[config.mk]
export PLATFORM = ihp-sg13g2
export DESIGN_NAME = button_conditioner
export DESIGN_NICKNAME = d
export VERILOG_FILES = /design/src/rtl/button_conditioner.sv
export SDC_FILE = /design/constraint.sdc
export NUM_CORES = 1
export LEC_CHECK = 0
export ABC_CLOCK_PERIOD_IN_PS = 2190
export BUFFER_PORTS_ARGS = -buffer_cell sg13g2_buf_4
export CELL_PAD_IN_SITES_DETAIL_PLACEMENT = 1
export CELL_PAD_IN_SITES_GLOBAL_PLACEMENT = 2
export CORE_MARGIN = 24
export CORE_UTILIZATION = 30
export CTS_BUF_LIST = sg13g2_buf_2 sg13g2_buf_4 sg13g2_buf_8
export CTS_CLUSTER_SIZE = 6
export DETAILED_ROUTE_END_ITERATION = 10
export GPL_ROUTABILITY_DRIVEN = 0
export GPL_TIMING_DRIVEN = 0
export HOLD_SLACK_MARGIN = 0.06
export PLACE_DENSITY = 0.73
export SYNTH_ARGS = -nofsm -noshare
export SYNTH_HDL_FRONTEND = slang
export SYNTH_SLANG_ARGS = --single-unit
[constraint.sdc]
create_clock -name clk -period 2.19 [get_ports clk]
set_input_delay 0.219 -clock clk [delete_from_list [all_inputs] [get_ports clk]]
set_output_delay 0.219 -clock clk [all_outputs]
set_load 0.02 [all_outputs]
[src/rtl/button_conditioner.sv]
// Push-button conditioner: 2-flop synchroniser, debouncer, press/release/long-press strobes
// and a wrap-around press counter. All outputs are registered.
module button_conditioner #(
  parameter int unsigned DEBOUNCE_CYCLES = 250000,
  parameter int unsigned LONG_CYCLES     = 25000000,
  parameter bit          ACTIVE_LOW      = 1'b1,
  parameter int unsigned CNT_W           = 8
) (
  input  logic             clk,
  input  logic             rst_n,
  input  logic             btn_in,
  output logic             btn_level,
  output logic             press_pulse,
  output logic             release_pulse,
  output logic             long_pulse,
  output logic [CNT_W-1:0] press_count
);

  localparam int unsigned DebW  = $clog2(DEBOUNCE_CYCLES);
  localparam int unsigned HoldW = $clog2(LONG_CYCLES);
  localparam logic [DebW-1:0]  DebLast  = DebW'(DEBOUNCE_CYCLES - 1);
  localparam logic [HoldW-1:0] HoldLast = HoldW'(LONG_CYCLES - 1);

  logic             sync1_q, sync2_q;
  logic [DebW-1:0]  cnt_q, cnt_d;
  logic [HoldW-1:0] hold_q, hold_d;
  logic             long_done_q, long_done_d;
  logic             level_q, level_d;
  logic             press_q, release_q, long_q, long_d;
  logic [CNT_W-1:0] count_q, count_d;
  logic             p, rise, fall;

  assign p = sync2_q ^ ACTIVE_LOW;

  always_comb begin
    level_d = level_q;
    cnt_d   = cnt_q;
    if (p == level_q) begin
      cnt_d = '0;
    end else if (cnt_q == DebLast) begin
      level_d = p;
      cnt_d   = '0;
    end else begin
      cnt_d = cnt_q + DebW'(1);
    end
  end

  assign rise    = level_d & ~level_q;
  assign fall    = ~level_d & level_q;
  assign count_d = count_q + CNT_W'(rise);

  // A release on the terminal-count edge wins: fall is checked before the long test.
  always_comb begin
    hold_d      = hold_q;
    long_done_d = long_done_q;
    long_d      = 1'b0;
    if (rise || fall) begin
      hold_d      = '0;
      long_done_d = 1'b0;
    end else if (level_q && !long_done_q) begin
      if (hold_q == HoldLast) begin
        long_d      = 1'b1;
        long_done_d = 1'b1;
      end else begin
        hold_d = hold_q + HoldW'(1);
      end
    end
  end

  always_ff @(posedge clk or negedge rst_n) begin
    if (!rst_n) begin
      sync1_q     <= ACTIVE_LOW;
      sync2_q     <= ACTIVE_LOW;
      cnt_q       <= '0;
      hold_q      <= '0;
      long_done_q <= 1'b0;
      level_q     <= 1'b0;
      press_q     <= 1'b0;
      release_q   <= 1'b0;
      long_q      <= 1'b0;
      count_q     <= '0;
    end else begin
      sync1_q     <= btn_in;
      sync2_q     <= sync1_q;
      cnt_q       <= cnt_d;
      hold_q      <= hold_d;
      long_done_q <= long_done_d;
      level_q     <= level_d;
      press_q     <= rise;
      release_q   <= fall;
      long_q      <= long_d;
      count_q     <= count_d;
    end
  end

  assign btn_level     = level_q;
  assign press_pulse   = press_q;
  assign release_pulse = release_q;
  assign long_pulse    = long_q;
  assign press_count   = count_q;

endmodule

==> metrics, run 1 <==
status=complete, but fails checks; failing checks=fanout limit; slowest CP cell=nand4_1; post-synth cell types=28; via count=2144; cts bufs inserted=17; # H-tree levels=4; final hold vios=0; Die Height=179.6 um; top_reg_cell synth=dfrbpq_1; final slew viol count=0; drt pass-1 iters=4; setup repair after global routing missed its margin=false; Die Area=between 30000 and 40000 um2; Setup crit end kind=flop; number of gates resized after cts=0; Gate Count Post-Synth=291; Synth area leader=dfrbpq_1; Avg WL per Cell=26.52 um; Hold Path Stages=0; vias in the first global route=approximately 2300; maxcap violations=0; leading post-synthesis cells by cell area=dfrbpq_1 55%, xor2_1 5.9%, nor2_1 5.4%; Tmin final=around 1.9 ns; largest net degree at the start of global routing=17; required time of the critical path=2.39 ns; # port buffers=14; Routed WL=9204 um; Clock Tree Buf Depth=2; DRT iter0 DRCs=57; Hold Startpoint=sync1_q$_DFF_PN1_; Worst slew margin=a little under 90%; # IOs=15; Leak=0.6813 uW; core area=roughly 17000 um2; r2r endpoint=hold_q[21]$_DFFE_PN0P_; Cell Area, Synth=5198 um2; CP max FO=8; first-pass GRT wire length=15060 um; Overflow after GRT=0; Tcrit/Tclk final=86.54%; Die Width=179.6 um; worst vdd ir=2.733 mV; post-synthesis sequential area ratio=54.66%; Final setup viols=0; grt peak-use layer=Metal2; pwr/cell area=393.6 nW/um2; GRT Overall Usage=4.238%; CP Buf/Inv Count=4; Tap Cells=0; Worst R2R Start=cnt_q[0]$_DFF_PN0_; post-synth top area share=54.66%; CP max stage delay=0.33 ns; Post-CTS Setup Inserts=0; Reg2Reg Depth=9; Syn. warnings=1; worst-path cell chain=nand4_1 > nor4_2 > nand4_1 > buf_4 > nor2_2 > buf_1 > buf_8 > buf_1 > nor2_1; syn_nets=294; most frequent cells after synthesis=58 x dfrbpq_1, 39 x nor2_1, 22 x nand3_1, 21 x inv_1, 21 x xor2_1; max-fanout violation count=1; Clk pin slew, worst setup/hold paths=0.03 ns; WHS Endpoint=sync2_q$_DFF_PN1_; FMAX=527.6 MHz; Worst-Skew Late Latency=0.33 ns; vias per cell=6.179; CTS root buf=buf_4; crit path DAT=2.10 ns; GR Util Metal3=7.105%; count leader, synth=dfrbpq_1; CTS sink count=58; antenna-violating nets left=0; Hold Buf Count CTS=1; dpl hpwl=6783 um; R2R Setup Slk=roughly 0.3 ns; flops & latches, synth=58; Worst setup SP type=flop; Avg Cell Area, Syn=about 18 um2; Initial Util=just over 30%; Metal4 Track Usage GR=0%; ANT cells=0; Metal2 usage=between 10% and 20%; Crit path max-delay family=simple AND/OR/NAND/NOR gates; CTS tree=built; initial antenna violation count=0; critical path class=flop to flop; share of post-route cells with drive strength above 1=11.82%; post-route clock skew=between 0.007 and 0.008 ns; Worst-Margin Slew=0.3374 ns; post-route setup TNS=0 ns; Residual DRC=0; hold crit path type=flop to flop; final net count=between 300 and 400; WHS=0.1932 ns; number of core rows=34; Layout area overhead=14.90%
worst max-delay path by stage:
| stage | start | endpoint | slack [ns] | cells after the start |
|---|---|---|---|---|
| 2_1_floorplan | cnt_q[0]$_DFF_PN0_ | hold_q[24]$_DFFE_PN0P_ | 0.86 | 7 |
| 3_3_place_gp | cnt_q[0]$_DFF_PN0_ | hold_q[23]$_DFFE_PN0P_ | 0.62 | 7 |
| 3_5_place_dp | cnt_q[0]$_DFF_PN0_ | hold_q[21]$_DFFE_PN0P_ | 0.24 | 9 |
| 4_1_cts | cnt_q[0]$_DFF_PN0_ | hold_q[21]$_DFFE_PN0P_ | 0.23 | 9 |
| 5_1_grt | cnt_q[0]$_DFF_PN0_ | hold_q[21]$_DFFE_PN0P_ | 0.09 | 9 |
| 6_report | cnt_q[0]$_DFF_PN0_ | hold_q[21]$_DFFE_PN0P_ | 0.29 | 9 |
layout make-up:
type / count / area (um2)
flip-flops and latches: 58 / 2841
clock inverters: 6 / 32.66
multi-input cells: 203 / 2134
clock buffers: 17 / 391.9
fillers: 1189 / 10930
plain buffers: 9 / 108.9
repair buffers: 33 / 350.2
inverters: 21 / 114.3
registers in the layout (all words and copies together), names as in the netlist:
register,count
long_done_q,1
sync1_q,1
btn_level,1
release_pulse,1
sync2_q,1
long_pulse,1
cnt_q,18
press_count,8
press_pulse,1
hold_q,25
report_power, final:
part / switching (uW) / internal, uW
clock: 321 / 557
sequential: 3.84 / 1440
combinational: 21.8 / 9.34
metal layers:
layer	part of all wire, %	wire (um)
Metal2	53	4854
Metal3	47	4317
Metal4	0.34	31
Metal5	0	0
cells by family (layout without fill, tap and decap cells):
group / Yosys count / after routing / share of synthesized area, %
DFF: 58 / 58 / 54.66
AOI/OAI and AO/OA: 27 / 27 / 5.550
muxes: 1 / 1 / 0.3490
xor gates and xnor gates: 38 / 38 / 10.61
and+or+nand+nor: 137 / 137 / 24.54
buffers and inverters: 30 / 86 / 4.293
placed cells by master (no fill, tap or decap):
master and count:
a21o_1 12, a21oi_1 13, and2_1 5, and3_1 3, and4_1 6, buf_1 22
buf_2 2, buf_4 16, buf_8 18, dfrbpq_1 58, dlygate4sd3_1 1, inv_1 27
mux2_1 1, nand2_1 14, nand2b_1 4, nand3_1 22, nand4_1 16, nor2_1 39
nor2_2 1, nor2b_1 5, nor3_1 9, nor3_2 2, nor4_1 4, nor4_2 2
o21ai_1 2, or2_1 3, or3_1 2, xnor2_1 17, xor2_1 21
stage by stage:
| step | setup WS (ns) | cell area [um2] | total power [uW] | cells | util [%] |
|---|---|---|---|---|---|
| global placement | 0.6213 | 5401 | 1480 | 305 | 31.96 |
| floorplan | 0.8637 | 5198 | 1463 | 291 | - |
| finish | 0.2948 | 5973 | 2351 | 347 | 35.34 |
| detailed placement | 0.2433 | 5532 | 1486 | 323 | 32.73 |
| CTS | 0.2337 | 5973 | 2371 | 347 | 35.34 |
| global route | 0.09099 | 5973 | 2427 | 347 | 35.34 |
Note: power is estimated with default switching activity, not from simulation.
==> inputs of run 2 (changes only) <==
--- a/config.mk
+++ b/config.mk
@@ -11,2 +11,3 @@
 export CELL_PAD_IN_SITES_GLOBAL_PLACEMENT = 2
+export CORE_ASPECT_RATIO = 0.6
 export CORE_MARGIN = 24
@@ -18,3 +19,2 @@
 export GPL_TIMING_DRIVEN = 0
-export HOLD_SLACK_MARGIN = 0.06
 export PLACE_DENSITY = 0.73
==> constraint.sdc (replaced) <==
create_clock -name clk -period 2.19 [get_ports clk]
set_input_delay 0.1095 -clock clk [delete_from_list [all_inputs] [get_ports clk]]
set_output_delay 0.1095 -clock clk [all_outputs]
set_load 0.02 [all_outputs]
==> run 2 against run 1 <==
Compared with the run above:
- the run still ends with fanout limit unresolved
- sequential power is essentially flat
- critical path type unchanged
- final cell count is the same
- via count shrank 1.1%
- clock power grew 2%
==> metrics, run 2 (synthesized netlist as in run 1, its figures left out) <==
antenna-violating nets left=0 (unchanged); Logic pwr share=1.3% (about the same); commonest cells after routing, fill and taps aside=58 x dfrbpq_1, 39 x nor2_1, 27 x inv_1; Reg power frac=60.9% (-0.4 points); Overflow after GRT=0 (unchanged); failing checks=fanout limit; status=complete, but fails checks; Filler Cells Inserted=1158 (-2.6%); CP max FO=8 (unchanged); commonest non-fill, non-tap cell in the layout=dfrbpq_1; P_sw=348.5 uW (+0.65%); clock power share=37.8% (+0.4 points); Tmin final=1.949 ns (+0.05367 ns); dpl hpwl=7441 um (+9.7%); worst-path cell chain=nand4_1 > nor4_2 > nand4_1 > buf_4 > nor2_2 > buf_1 > buf_8 > buf_1 > a21oi_1; setup repair after global routing missed its margin=false; Die Area=32680 um2 (+1.3%); Worst-Skew Late Latency=0.23 ns (-0.10 ns); final instance area=5982 um2 (+0.15%); Leak=0.6694 uW (-1.7%); Die Width=217.9 um (+21%); required time of the critical path=2.29 ns (-0.10 ns); Clock Tree Buf Depth=2 (unchanged); Hold Buf Count CTS=0 (-1); hold crit path type=flop to flop; ANT cells=0 (unchanged); final hold vios=0 (unchanged); DP Cell Count=323 (unchanged); post-route setup TNS=0 ns (unchanged); largest net degree at the start of global routing=17 (unchanged); number of gates resized after cts=0 (unchanged); Non-Filler Instances=347 (unchanged); maxcap violations=0 (unchanged); crit path DAT=2.05 ns (-0.05 ns); Top reg by flops=hold_q; slowest CP cell=nand4_1; vias in the first global route=2444 (+5.6%); Avg WL per Cell=27.96 um (+5.4%); GRT Overall Usage=4.355% (+0.12 points); Clk pin slew, worst setup/hold paths=0.03 ns (about the same); Worst-Margin Slew=0.3800 ns (+0.04266 ns); CTS sink count=58 (unchanged); # port buffers=14 (unchanged); worst vdd ir=5.502 mV (+100%); DRT iter0 DRCs=81 (+42%); Post-CTS Setup Inserts=0 (unchanged); Worst setup SP type=flop; post-route clock skew=0.003404 ns (-0.004120 ns); cts bufs inserted=17 (unchanged); # H-tree levels=4 (unchanged); critical path class=flop to flop; core area=16700 um2 (-1.2%); CP max stage delay=0.35 ns (+0.02 ns); Die Height=150.0 um (-17%); vias per cell=6.112 (-1.1%); pwr/cell area=396.0 nW/um2 (+0.60%); first-pass GRT wire length=15670 um (+4.1%); Tcrit/Tclk final=88.99% (+2.5 points); Final setup viols=0 (unchanged); CTS root buf=buf_8; via count=2121 (-1.1%); CTS tree=built; Sw Share=14.71% (about the same); internal power component=2020 uW (+0.77%); Routed WL=9701 um (+5.4%); FMAX=513.1 MHz (-2.8%); Setup crit end kind=flop; # IOs=15 (unchanged); Worst slew margin=84.84% (-1.7 points); share of post-route cells with drive strength above 1=11.82% (unchanged); Residual DRC=0 (unchanged); number of core rows=26 (-24%); Tot Pwr=2369 uW (+0.75%); Crit path max-delay family=simple AND/OR/NAND/NOR gates; CP Buf/Inv Count=4 (unchanged); Layout area overhead=15.08%; initial antenna violation count=0 (unchanged); max-fanout violation count=1 (unchanged); final slew viol count=0 (unchanged); max reg flops=25 (unchanged); drt pass-1 iters=4 (unchanged); final net count=346 (unchanged); Initial Util=31.13% (+0.37 points); placed cell areas=5532 um2 (unchanged); Tap Cells=0 (unchanged)
## run 2: cell count changes in the layout (fill, tap and decap cells not counted)
cell	before	now
buf_4	16	15
buf_8	18	19
## run 2: power by group through the flow
stage                     combinational, uW  sequential (uW)  clock [uW]
after detailed placement               31.3             1460           0
final                                  31.5             1440         894
after global routing                   35.7             1440         960
after global placement                 25.4             1460           0
after CTS                              31.4             1440         907
after floorplan                        7.39             1460           0
## run 2: per-stage QoR
| stage | hold WS, ns | worst slack (ns) | util [%] |
|---|---|---|---|
| final | 0.1969 | 0.2411 | 35.82 |
| after global routing | 0.2008 | 0.01132 | 35.82 |
| after CTS | 0.004108 | 0.1932 | 35.72 |
| after detailed placement | 0.1894 | 0.2079 | 33.13 |
| after global placement | 0.1855 | 0.5541 | 32.34 |
| after floorplan | 0.1603 | 0.8637 | - |
## run 2: path summary, 6_finish.rpt
path,slack [ns],cells after the start,endpoint,startpoint
min reg2reg,0.20,0,sync2_q$_DFF_PN1_,sync1_q$_DFF_PN1_
max,0.24,9,hold_q[10]$_DFFE_PN0P_,cnt_q[0]$_DFF_PN0_
min in group asynchronous,0.27,2,press_pulse$_DFF_PN0_,rst_n
max in group asynchronous,1.35,4,cnt_q[10]$_DFF_PN0_,rst_n
max reg2reg,0.24,9,hold_q[10]$_DFFE_PN0P_,cnt_q[0]$_DFF_PN0_
min,0.20,0,sync2_q$_DFF_PN1_,sync1_q$_DFF_PN1_
## run 2: cell type report
class / count / area (um2) / share of cell area, %
Sequential cell: 58 / 2841 / 47.50
Multi-Input combinational cell: 203 / 2134 / 35.67
Clock buffer: 17 / 401.0 / 6.703
Timing Repair Buffer: 33 / 350.2 / 5.854
Buffer: 9 / 108.9 / 1.820
Inverter: 21 / 114.3 / 1.911
Clock inverter: 6 / 32.66 / 0.5460
## run 2: routing by layer
metal / vias to the layer above / routed length (um) / track usage, % / part of all wire [%]
Metal5: - / 0 / 0 / 0
Metal4: 0 / 42 / 0 / 0.43
Metal3: 10 / 5146 / 8.193 / 53
Metal2: 970 / 4512 / 9.325 / 47
Metal1: 1141 / - / - / -
==> inputs of run 3 (changes only) <==
- CORE_UTILIZATION: 30 -> 46
- PLACE_DENSITY: 0.73 -> 0.95
- SKIP_LAST_GASP: not set -> 1
==> run 3 against run 2 <==
Compared with the run above:
- the flow still finishes with violations (fanout limit)
- clock power down 2%
- hold slack worse by 0.087 ns
- cell area about the same
- clock skew about the same
- utilization up 19 points
- final cell count up 0.29%
- setup slack worse by 0.033 ns
- die area down 26%
- via count up 4.9%
- register-to-register slack worse by 0.03 ns
- power down 0.82%
- combinational power about the same
==> metrics, run 3 (synthesized netlist as in run 1, its figures left out) <==
vias per cell=6.394 (+4.6%); CTS sink count=58 (unchanged); Overflow after GRT=0 (unchanged); post-route setup TNS=0 ns (unchanged); final hold vios=0 (unchanged); Top reg by flops=hold_q; Die Width=185.2 um (-15%); GRT Overall Usage=5.729% (+1.4 points); largest net degree at the start of global routing=17 (unchanged); Residual DRC=0 (unchanged); Worst-Margin Slew=0.3589 ns (-0.02117 ns); status=complete, but fails checks; worst vdd ir=3.613 mV (-34%); Reg2Reg Depth=9 (unchanged); Tap Cells=0 (unchanged); CTS tree=built; Tcrit/Tclk final=90.51% (+1.5 points); maxcap violations=0 (unchanged); Clk pin slew, worst setup/hold paths=0.03 ns (about the same); setup repair after global routing missed its margin=false; max reg flops=25 (unchanged); placed cell areas=5539 um2 (+0.13%); CTS root buf=buf_4; Clock Tree Buf Depth=2 (unchanged); FMAX=504.5 MHz (-1.7%); Final setup viols=0 (unchanged); CP max FO=8 (unchanged); slowest CP cell=nand4_1; commonest non-fill, non-tap cell in the layout=dfrbpq_1; antenna-violating nets left=0 (unchanged); Initial Util=47.87% (+17 points); failing checks=fanout limit; Layout area overhead=15.04% (about the same); # H-tree levels=4 (unchanged); Tmin final=1.982 ns (+0.03325 ns); Worst slew margin=85.69% (+0.84 points); Levels on crit path=9 (unchanged); # port buffers=14 (unchanged); final instance area=5980 um2 (about the same); final slew viol count=0 (unchanged); number of core rows=21 (-19%); DRT iter0 DRCs=87 (+7.4%); # IOs=15 (unchanged); crit path DAT=2.18 ns (+0.13 ns); cts bufs inserted=17 (unchanged); ANT cells=0 (unchanged); share of post-route cells with drive strength above 1=11.78% (-0.034 points); Crit path max-delay family=simple AND/OR/NAND/NOR gates; Die Height=130.3 um (-13%); commonest cells after routing, fill and taps aside=58 x dfrbpq_1, 39 x nor2_1, 27 x inv_1; pwr/cell area=392.8 nW/um2 (-0.79%); Hold Buf Count CTS=1 (+1); Post-CTS Setup Inserts=0 (unchanged); dpl hpwl=7109 um (-4.5%); Leak=0.3005 uW (-55%); worst-path cell chain=nand4_1 > nor4_2 > nand4_1 > buf_4 > nor2_2 > buf_1 > buf_8 > buf_1 > a21oi_1; critical path class=flop to flop; number of gates resized after cts=0 (unchanged); Tot Pwr=2349 uW (-0.82%); Worst setup SP type=flop; first-pass GRT wire length=15500 um (-1.1%); Avg WL per Cell=27.09 um (-3.1%); final net count=347 (+0.29%); drt pass-1 iters=5 (+1); fin util=55.07% (+19 points); Setup crit end kind=flop; CP max stage delay=0.33 ns (-0.02 ns); Routed WL=9426 um (-2.8%); Worst-Skew Late Latency=0.33 ns (+0.10 ns); max-fanout violation count=1 (unchanged); initial antenna violation count=0 (unchanged); vias in the first global route=2436 (-0.33%); core area=10860 um2 (-35%); via count=2225 (+4.9%); required time of the critical path=2.39 ns (+0.10 ns); Die Area=24140 um2 (-26%); CP Buf/Inv Count=4 (unchanged); post-route clock skew=0.003482 ns (+0.00007777 ns); hold crit path type=primary input to async pin
==> run 3: cell count changes in the layout (fill, tap and decap cells not counted) <==
| cell | before | now |
|---|---|---|
| buf_4 | 15 | 16 |
| buf_1 | 22 | 23 |
| buf_8 | 19 | 18 |
==> run 3: routing by layer <==
metal | part of all wire [%] | GRT usage [%] | up-vias | wire length [um]
Metal5 | 0.12 | 0 | - | 11
Metal4 | 0.87 | 0 | 3 | 82
Metal3 | 51 | 10.39 | 20 | 4776
Metal2 | 48 | 12.70 | 1056 | 4555
Metal1 | - | - | 1146 | -
==> run 3: area by class of cell <==
| class | count | area, um2 |
|---|---|---|
| multi-input combinational | 203 | 2134 |
| timing repair buffer | 34 | 357.4 |
| clock inverter | 6 | 32.66 |
| clock buffer | 17 | 391.9 |
| fill | 714 | 4879 |
| inverter | 21 | 114.3 |
| buffer | 9 | 108.9 |
| sequential | 58 | 2841 |
==> run 3: power breakdown <==
group	internal [uW]	switching, uW	total, uW
Clock	558	318	876
Combinational	9.64	21.8	31.5
Sequential	1440	4.14	1440
==> run 3: final timing paths <==
kind / from / to / slack, ns
worst max-delay path: cnt_q[0]$_DFF_PN0_ / hold_q[11]$_DFFE_PN0P_ / 0.21
worst min-delay path: rst_n / press_count[1]$_DFF_PN0_ / 0.11
worst max register to register: cnt_q[0]$_DFF_PN0_ / hold_q[11]$_DFFE_PN0P_ / 0.21
worst min register to register: sync1_q$_DFF_PN1_ / sync2_q$_DFF_PN1_ / 0.19
max in group asynchronous: rst_n / press_count[5]$_DFF_PN0_ / 1.52
min in group clk: sync1_q$_DFF_PN1_ / sync2_q$_DFF_PN1_ / 0.19
==> run 3: through the flow <==
stage,worst slack [ns],hold slack [ns],cells
after global routing,0.07988,0.09357,348
after floorplan,0.8637,0.1603,291
after CTS,0.2163,0.09919,348
after global placement,0.6002,0.1840,305
final,0.2078,0.1095,348
after detailed placement,0.2233,0.1866,324
==> run 3: worst register-to-register path, delay by kind of cell, from the launching register on <==
family                 cells  stage delay [ns]
DFF                        1             0.24
AOI/OAI and AO/OA          1             0.10
and+or+nand+nor            4             0.83
buffers and inverters      4             0.69
